### config.mk
export PLATFORM = ihp-sg13g2
export DESIGN_NAME = apsk_frame_sequencer
export DESIGN_NICKNAME = d
export VERILOG_FILES = /design/src/rtl/apsk_frame_sequencer.sv
export SDC_FILE = /design/constraint.sdc
export NUM_CORES = 1
export LEC_CHECK = 0
export BUFFER_PORTS_ARGS = -buffer_cell sg13g2_buf_2
export CAP_MARGIN = 40
export CORE_MARGIN = 20
export CORE_UTILIZATION = 35
export CTS_CLUSTER_DIAMETER = 80
export DETAILED_ROUTE_END_ITERATION = 10
export GPL_TIMING_DRIVEN = 1
export PLACE_DENSITY = 0.63
export SLEW_MARGIN = 5
export SYNTH_ARGS = -nofsm -noshare
export SYNTH_HDL_FRONTEND = slang
export SYNTH_SLANG_ARGS = --single-unit
### constraint.sdc
create_clock -name aclk -period 1.6 [get_ports aclk]
set_input_delay 0.24 -clock aclk [delete_from_list [all_inputs] [get_ports aclk]]
set_output_delay 0.24 -clock aclk [all_outputs]
set_load 0.02 [all_outputs]
### src/rtl/apsk_frame_sequencer.sv
// Merges header and payload streams into one modulator frame, tagging each word with its bits-per-symbol.
// Define APSK_FRAME_SEQUENCER_PILOT_EN to insert periodic pilot blocks into the payload.
module apsk_frame_sequencer #(
  parameter int DATA_WIDTH                  = 32,
  parameter int HEADER_WORDS                = 3,
  parameter int MAX_PAYLOAD_WORDS           = 4096,
  parameter int PILOT_PERIOD                = 16,
  parameter int PILOT_WORDS                 = 1,
  parameter logic [DATA_WIDTH-1:0] PILOT_WORD = 32'hA5A5_A5A5
) (
  input  logic                                    aclk,
  input  logic                                    reset,
  output logic                                    header_in_tready,
  input  logic [DATA_WIDTH-1:0]                   header_in_tdata,
  input  logic                                    header_in_tlast,
  input  logic                                    header_in_tvalid,
  output logic                                    payload_in_tready,
  input  logic [DATA_WIDTH-1:0]                   payload_in_tdata,
  input  logic                                    payload_in_tlast,
  input  logic                                    payload_in_tvalid,
  input  logic                                    data_out_tready,
  output logic [DATA_WIDTH-1:0]                   data_out_tdata,
  output logic [3:0]                              data_out_tuser,
  output logic                                    data_out_tlast,
  output logic                                    data_out_tvalid,
  input  logic [3:0]                              header_bits_per_symbol,
  input  logic [3:0]                              payload_bits_per_symbol,
  input  logic [$clog2(MAX_PAYLOAD_WORDS+1)-1:0]  payload_words,
  input  logic                                    modulator_done,
  output logic                                    busy,
  output logic [15:0]                             frame_count,
  output logic [2:0]                              error
);

  localparam int LEN_W = $clog2(MAX_PAYLOAD_WORDS + 1);
  localparam int HC_W  = $clog2(HEADER_WORDS + 1);

  typedef enum logic [2:0] {
    S_IDLE,
    S_HEADER,
    S_PAYLOAD,
`ifdef APSK_FRAME_SEQUENCER_PILOT_EN
    S_PILOT,
`endif
    S_DRAIN
  } state_t;

  state_t            state_q, state_d;
  logic [HC_W-1:0]   hdr_cnt_q, hdr_cnt_d;
  logic [LEN_W-1:0]  pay_cnt_q, pay_cnt_d;
  logic [LEN_W-1:0]  pay_len_q, pay_len_d;
  logic [3:0]        hdr_bps_q, hdr_bps_d;
  logic [3:0]        pay_bps_q, pay_bps_d;
  logic [15:0]       frame_count_q, frame_count_d;
  logic [2:0]        error_q, error_d;
  logic              hdr_last;
  logic              pay_last;

`ifdef APSK_FRAME_SEQUENCER_PILOT_EN
  localparam int PC_W = $clog2(PILOT_PERIOD + 1);
  localparam int PW_W = $clog2(PILOT_WORDS + 1);
  logic [PC_W-1:0]   per_cnt_q, per_cnt_d;
  logic [PW_W-1:0]   pw_cnt_q, pw_cnt_d;
`endif

  // Out-of-range modulation orders fall back to BPSK so the modulator never sees an illegal tuser.
  function automatic logic [3:0] legal_bps(input logic [3:0] b);
    return (b == 4'd0 || b > 4'd8) ? 4'd1 : b;
  endfunction

  function automatic logic bad_bps(input logic [3:0] b);
    return (b == 4'd0 || b > 4'd8);
  endfunction

  assign hdr_last    = (hdr_cnt_q == HC_W'(HEADER_WORDS - 1));
  assign pay_last    = (pay_cnt_q == pay_len_q - LEN_W'(1));
  assign busy        = (state_q != S_IDLE);
  assign frame_count = frame_count_q;
  assign error       = error_q;

  always_comb begin
    state_d           = state_q;
    hdr_cnt_d         = hdr_cnt_q;
    pay_cnt_d         = pay_cnt_q;
    pay_len_d         = pay_len_q;
    hdr_bps_d         = hdr_bps_q;
    pay_bps_d         = pay_bps_q;
    frame_count_d     = frame_count_q;
    error_d           = error_q;
    header_in_tready  = 1'b0;
    payload_in_tready = 1'b0;
    data_out_tvalid   = 1'b0;
    data_out_tdata    = '0;
    data_out_tuser    = '0;
    data_out_tlast    = 1'b0;
`ifdef APSK_FRAME_SEQUENCER_PILOT_EN
    per_cnt_d         = per_cnt_q;
    pw_cnt_d          = pw_cnt_q;
`endif

    case (state_q)
      S_IDLE: begin
        if (header_in_tvalid) begin
          hdr_bps_d = legal_bps(header_bits_per_symbol);
          pay_bps_d = legal_bps(payload_bits_per_symbol);
          if (payload_words > LEN_W'(MAX_PAYLOAD_WORDS)) begin
            pay_len_d  = LEN_W'(MAX_PAYLOAD_WORDS);
            error_d[2] = 1'b1;
          end else begin
            pay_len_d = payload_words;
          end
          if (bad_bps(header_bits_per_symbol) || bad_bps(payload_bits_per_symbol))
            error_d[2] = 1'b1;
          hdr_cnt_d = '0;
          pay_cnt_d = '0;
`ifdef APSK_FRAME_SEQUENCER_PILOT_EN
          per_cnt_d = '0;
          pw_cnt_d  = '0;
`endif
          state_d = S_HEADER;
        end
      end

      S_HEADER: begin
        header_in_tready = data_out_tready;
        data_out_tvalid  = header_in_tvalid;
        data_out_tdata   = header_in_tdata;
        data_out_tuser   = hdr_bps_q;
        data_out_tlast   = hdr_last && (pay_len_q == '0);
        if (header_in_tvalid && data_out_tready) begin
          if (header_in_tlast != hdr_last) error_d[0] = 1'b1;
          if (hdr_last) begin
            hdr_cnt_d = '0;
            state_d   = (pay_len_q == '0) ? S_DRAIN : S_PAYLOAD;
          end else begin
            hdr_cnt_d = hdr_cnt_q + HC_W'(1);
          end
        end
      end

      S_PAYLOAD: begin
        payload_in_tready = data_out_tready;
        data_out_tvalid   = payload_in_tvalid;
        data_out_tdata    = payload_in_tdata;
        data_out_tuser    = pay_bps_q;
        data_out_tlast    = pay_last;
        if (payload_in_tvalid && data_out_tready) begin
          if (payload_in_tlast != pay_last) error_d[1] = 1'b1;
          if (pay_last) begin
            pay_cnt_d = '0;
            state_d   = S_DRAIN;
          end else begin
            pay_cnt_d = pay_cnt_q + LEN_W'(1);
`ifdef APSK_FRAME_SEQUENCER_PILOT_EN
            // A pilot block never follows the final payload word.
            if (per_cnt_q == PC_W'(PILOT_PERIOD - 1)) begin
              per_cnt_d = '0;
              state_d   = S_PILOT;
            end else begin
              per_cnt_d = per_cnt_q + PC_W'(1);
            end
`endif
          end
        end
      end

`ifdef APSK_FRAME_SEQUENCER_PILOT_EN
      S_PILOT: begin
        data_out_tvalid = 1'b1;
        data_out_tdata  = PILOT_WORD;
        data_out_tuser  = hdr_bps_q;
        if (data_out_tready) begin
          if (pw_cnt_q == PW_W'(PILOT_WORDS - 1)) begin
            pw_cnt_d = '0;
            state_d  = S_PAYLOAD;
          end else begin
            pw_cnt_d = pw_cnt_q + PW_W'(1);
          end
        end
      end
`endif

      S_DRAIN: begin
        if (modulator_done) begin
          frame_count_d = frame_count_q + 16'd1;
          state_d       = S_IDLE;
        end
      end

      default: state_d = S_IDLE;
    endcase
  end

  always_ff @(posedge aclk) begin
    if (reset) begin
      state_q       <= S_IDLE;
      hdr_cnt_q     <= '0;
      pay_cnt_q     <= '0;
      pay_len_q     <= '0;
      hdr_bps_q     <= '0;
      pay_bps_q     <= '0;
      frame_count_q <= '0;
      error_q       <= '0;
`ifdef APSK_FRAME_SEQUENCER_PILOT_EN
      per_cnt_q     <= '0;
      pw_cnt_q      <= '0;
`endif
    end else begin
      state_q       <= state_d;
      hdr_cnt_q     <= hdr_cnt_d;
      pay_cnt_q     <= pay_cnt_d;
      pay_len_q     <= pay_len_d;
      hdr_bps_q     <= hdr_bps_d;
      pay_bps_q     <= pay_bps_d;
      frame_count_q <= frame_count_d;
      error_q       <= error_d;
`ifdef APSK_FRAME_SEQUENCER_PILOT_EN
      per_cnt_q     <= per_cnt_d;
      pw_cnt_q      <= pw_cnt_d;
`endif
    end
  end

endmodule

==> results.md <==
* Synth Warn # at 1
* Max-fanout violation count at 1
* Full die area at 31700 sq um
* Core box area at 18200 sq um
* Post-synth cell types at 36
* Outcome: finished with violations
* Post-Layout Cell Count at 703
* # setup viols final at 2
* CTS Buf Count at 17
* Fin. Hold Viols at 0
* Top_reg_cell synth: dfrbpq_1
* GRT Total Usage at 7.69%
* Synth cell count leaders: 57 x dfrbpq_1, 46 x inv_1, 42 x nand2_1
* Sw Pwr at 679 uW
* Mapped Avg Cell Area at 14.9 sq um
* CTS tree: built
* Min setup slack post-route at -142 ps
* DP Area at 8410 sq um
* FP Rows at 35
* FMAX at 574 MHz
* Combinational power share at 11.8%
* Vias at 3827
* Worst R2R Setup Slack at 0 ps
* Clock network power share at 33.2%
* Net Sw Frac at 18.8%
* Violated checks: fanout limit, setup timing
* Ports at 153
* Min Clock Period, post-route at 1740 ps
* Max-Cap Viols at 0
* Diodes inserted at 0
* Dpl cells at 663
* RSZ-0062 raised after global routing: yes
* Layout Nets at 791
* CP Max Fanout at 4
* Routed WL at 17800 um
* Drc violations at 0
* Max Buffers Root-to-Sink at 2
* Max Slew Vio Count at 0
* Reg clk slew, reported paths at 30 ps
* CP Launch Type: register
* Final hold slack at 113 ps
* Global-route wire length before repair at 27000 um
* CP Class: register to output pin
* Tap cell count at 0
* H-tree levels at 4
* Worst-Skew Late Latency at 320 ps
* Endpoint kind of the worst setup timing path: output pin
* Worst-Margin Slew at 364 ps
* Fin area at 9080 sq um
* Largest net degree at the start of global routing at 17
* Sequential-to-total area share from yosys stat at 41.9%
* Area share of the largest cell type after synthesis at 41.9%
* RD Place Congestion at 0.630
* Grt ovf at 0
* Sink Count at 57
* Pwr dens at 397 nW/um^2
* Top cells by area, synth: dfrbpq_1 42%, a22oi_1 6.4%, xor2_1 5.4%
* Root buf cell: buf_4
* Flop pwr share at 55.0%
* Initial DRC Count at 175
* Internal power at 2.92 mW
* WP data arrival at 1500 ps
* Share of layout cells above drive strength 1 at 31.7%
* Clk_skew at 3.62 ps
* TritonRoute pass-1 iters at 4
* HPWL after DPL at 14600 um
* Initial antenna violation count at 0
* Syn Inst Count at 446
* Die H at 178 um
* Crit share post-route at 109%
* #FFs+latches synth at 57
* Die X at 178 um
* Filler cell count at 1119
* Max_slew headroom at 85.5%
* Hold WC Path Type: input pin to register
* Port Buffers at 152
* Leak pwr at 611 nW
* Synthesis-to-layout area growth at 36.3%
* Leading area contributor after synthesis: dfrbpq_1
* Routed WL per cell at 25.3 um
* Vias in the first global route at 3935
* Cell with the most instances after synthesis: dfrbpq_1
* Starting Density at 36.6%
* Post-layout util at 49.8%
* Final ANT Viol Nets at 0
* Critical Path RT at 1360 ps
* Peak VDD IR at 8.21 mV
* Number of vias per cell at 5.44
* Synthesized cell area at 6660 sq um
cells by family (layout without fill, tap and decap cells):
| kind of cell | Yosys count | count (layout) | share of synthesized area (%) |
|---|---|---|---|
| XOR/XNOR | 41 | 41 | 8.93 |
| AND/OR/NAND/NOR | 171 | 171 | 23.7 |
| flip-flops | 57 | 57 | 41.9 |
| other | 1 | 57 | 0.109 |
| multiplexers | 3 | 3 | 0.872 |
| AO/OA/AOI/OAI | 96 | 96 | 15.4 |
| buffers and inverters | 77 | 278 | 9.04 |
layout by cell type (no fill, tap or decap), types with 11 or more instances in the layout:
cell type  count
tiehi         57
nor2_1        27
xor2_1        25
buf_8         20
buf_1         36
inv_1         52
xnor2_1       16
nand4_1       11
a21oi_1       29
nand2_1       42
a22oi_1       39
nand3_1       23
buf_2        165
nand3b_1      17
dfrbpq_1      49
metrics by stage:
step	worst slack, ps	TNS, ps	total power [mW]
3_3_place_gp	86.2	0	2.37
5_1_grt	-347	-2120	3.73
3_5_place_dp	68.8	0	2.38
6_report	-142	-144	3.60
2_1_floorplan	55.0	0	2.21
4_1_cts	-137	-716	3.61
power groups by stage:
| stage | logic (mW) | clock network [mW] | registers (mW) |
|---|---|---|---|
| after detailed placement | 0.387 | 0 | 2.00 |
| after global placement | 0.379 | 0 | 1.99 |
| final | 0.426 | 1.20 | 1.98 |
| after CTS | 0.411 | 1.22 | 1.98 |
| after global routing | 0.465 | 1.29 | 1.98 |
| after floorplan | 0.218 | 0 | 1.99 |
metal layers:
metal | GRT usage [%] | wire [um]
Metal5 | 0 | 0
Metal4 | 0.0720 | 522
Metal2 | 20.2 | 9860
Metal3 | 11.5 | 7370
path summary, 6_finish.rpt:
path	start	endpoint	cells after the start
hold / removal	payload_bits_per_symbol[1]	pay_bps_q[1]	3
setup / recovery	pay_len_q[0]	data_out_tlast	7
setup reg to reg	pay_len_q[0]	pay_cnt_q[5]	10
hold reg to reg	error[2]	error[2]	2
sequential cells by signal, indices dropped and copies added, names as in the netlist:
signal and count:
error 3, frame_count 16, hdr_bps_q 4, hdr_cnt_q 2
pay_bps_q 4, pay_cnt_q 13, pay_len_q 13, state_q 2
worst max-delay path: stages, from the launching register on:
cell,delay [ps]
dfrbpq_2,200
nor4_2,180
nand3_1,160
nand2b_1,130
a221oi_1,180
nand4_1,150
nand2_1,70
buf_2,110
timing repair:
action / CTS / global route
hold buffers: 0 / 0
setup buffers: 15 / 4
setup endpoints to repair: 35 / 50
pin swaps: 10 / 7
gates resized for setup: 21 / 16
final cells by class:
type	instances	area, sq um	area share [%]
Clock inverter	7	38.1	0.419
Inverter	47	259	2.86
Sequential cell	57	2810	30.9
Timing Repair Buffer	207	1880	20.7
Clock buffer	17	392	4.31
Multi-Input combinational cell	311	3290	36.2
Tie cell	57	414	4.55
No activity file was read; power rests on OpenSTA's default activity.
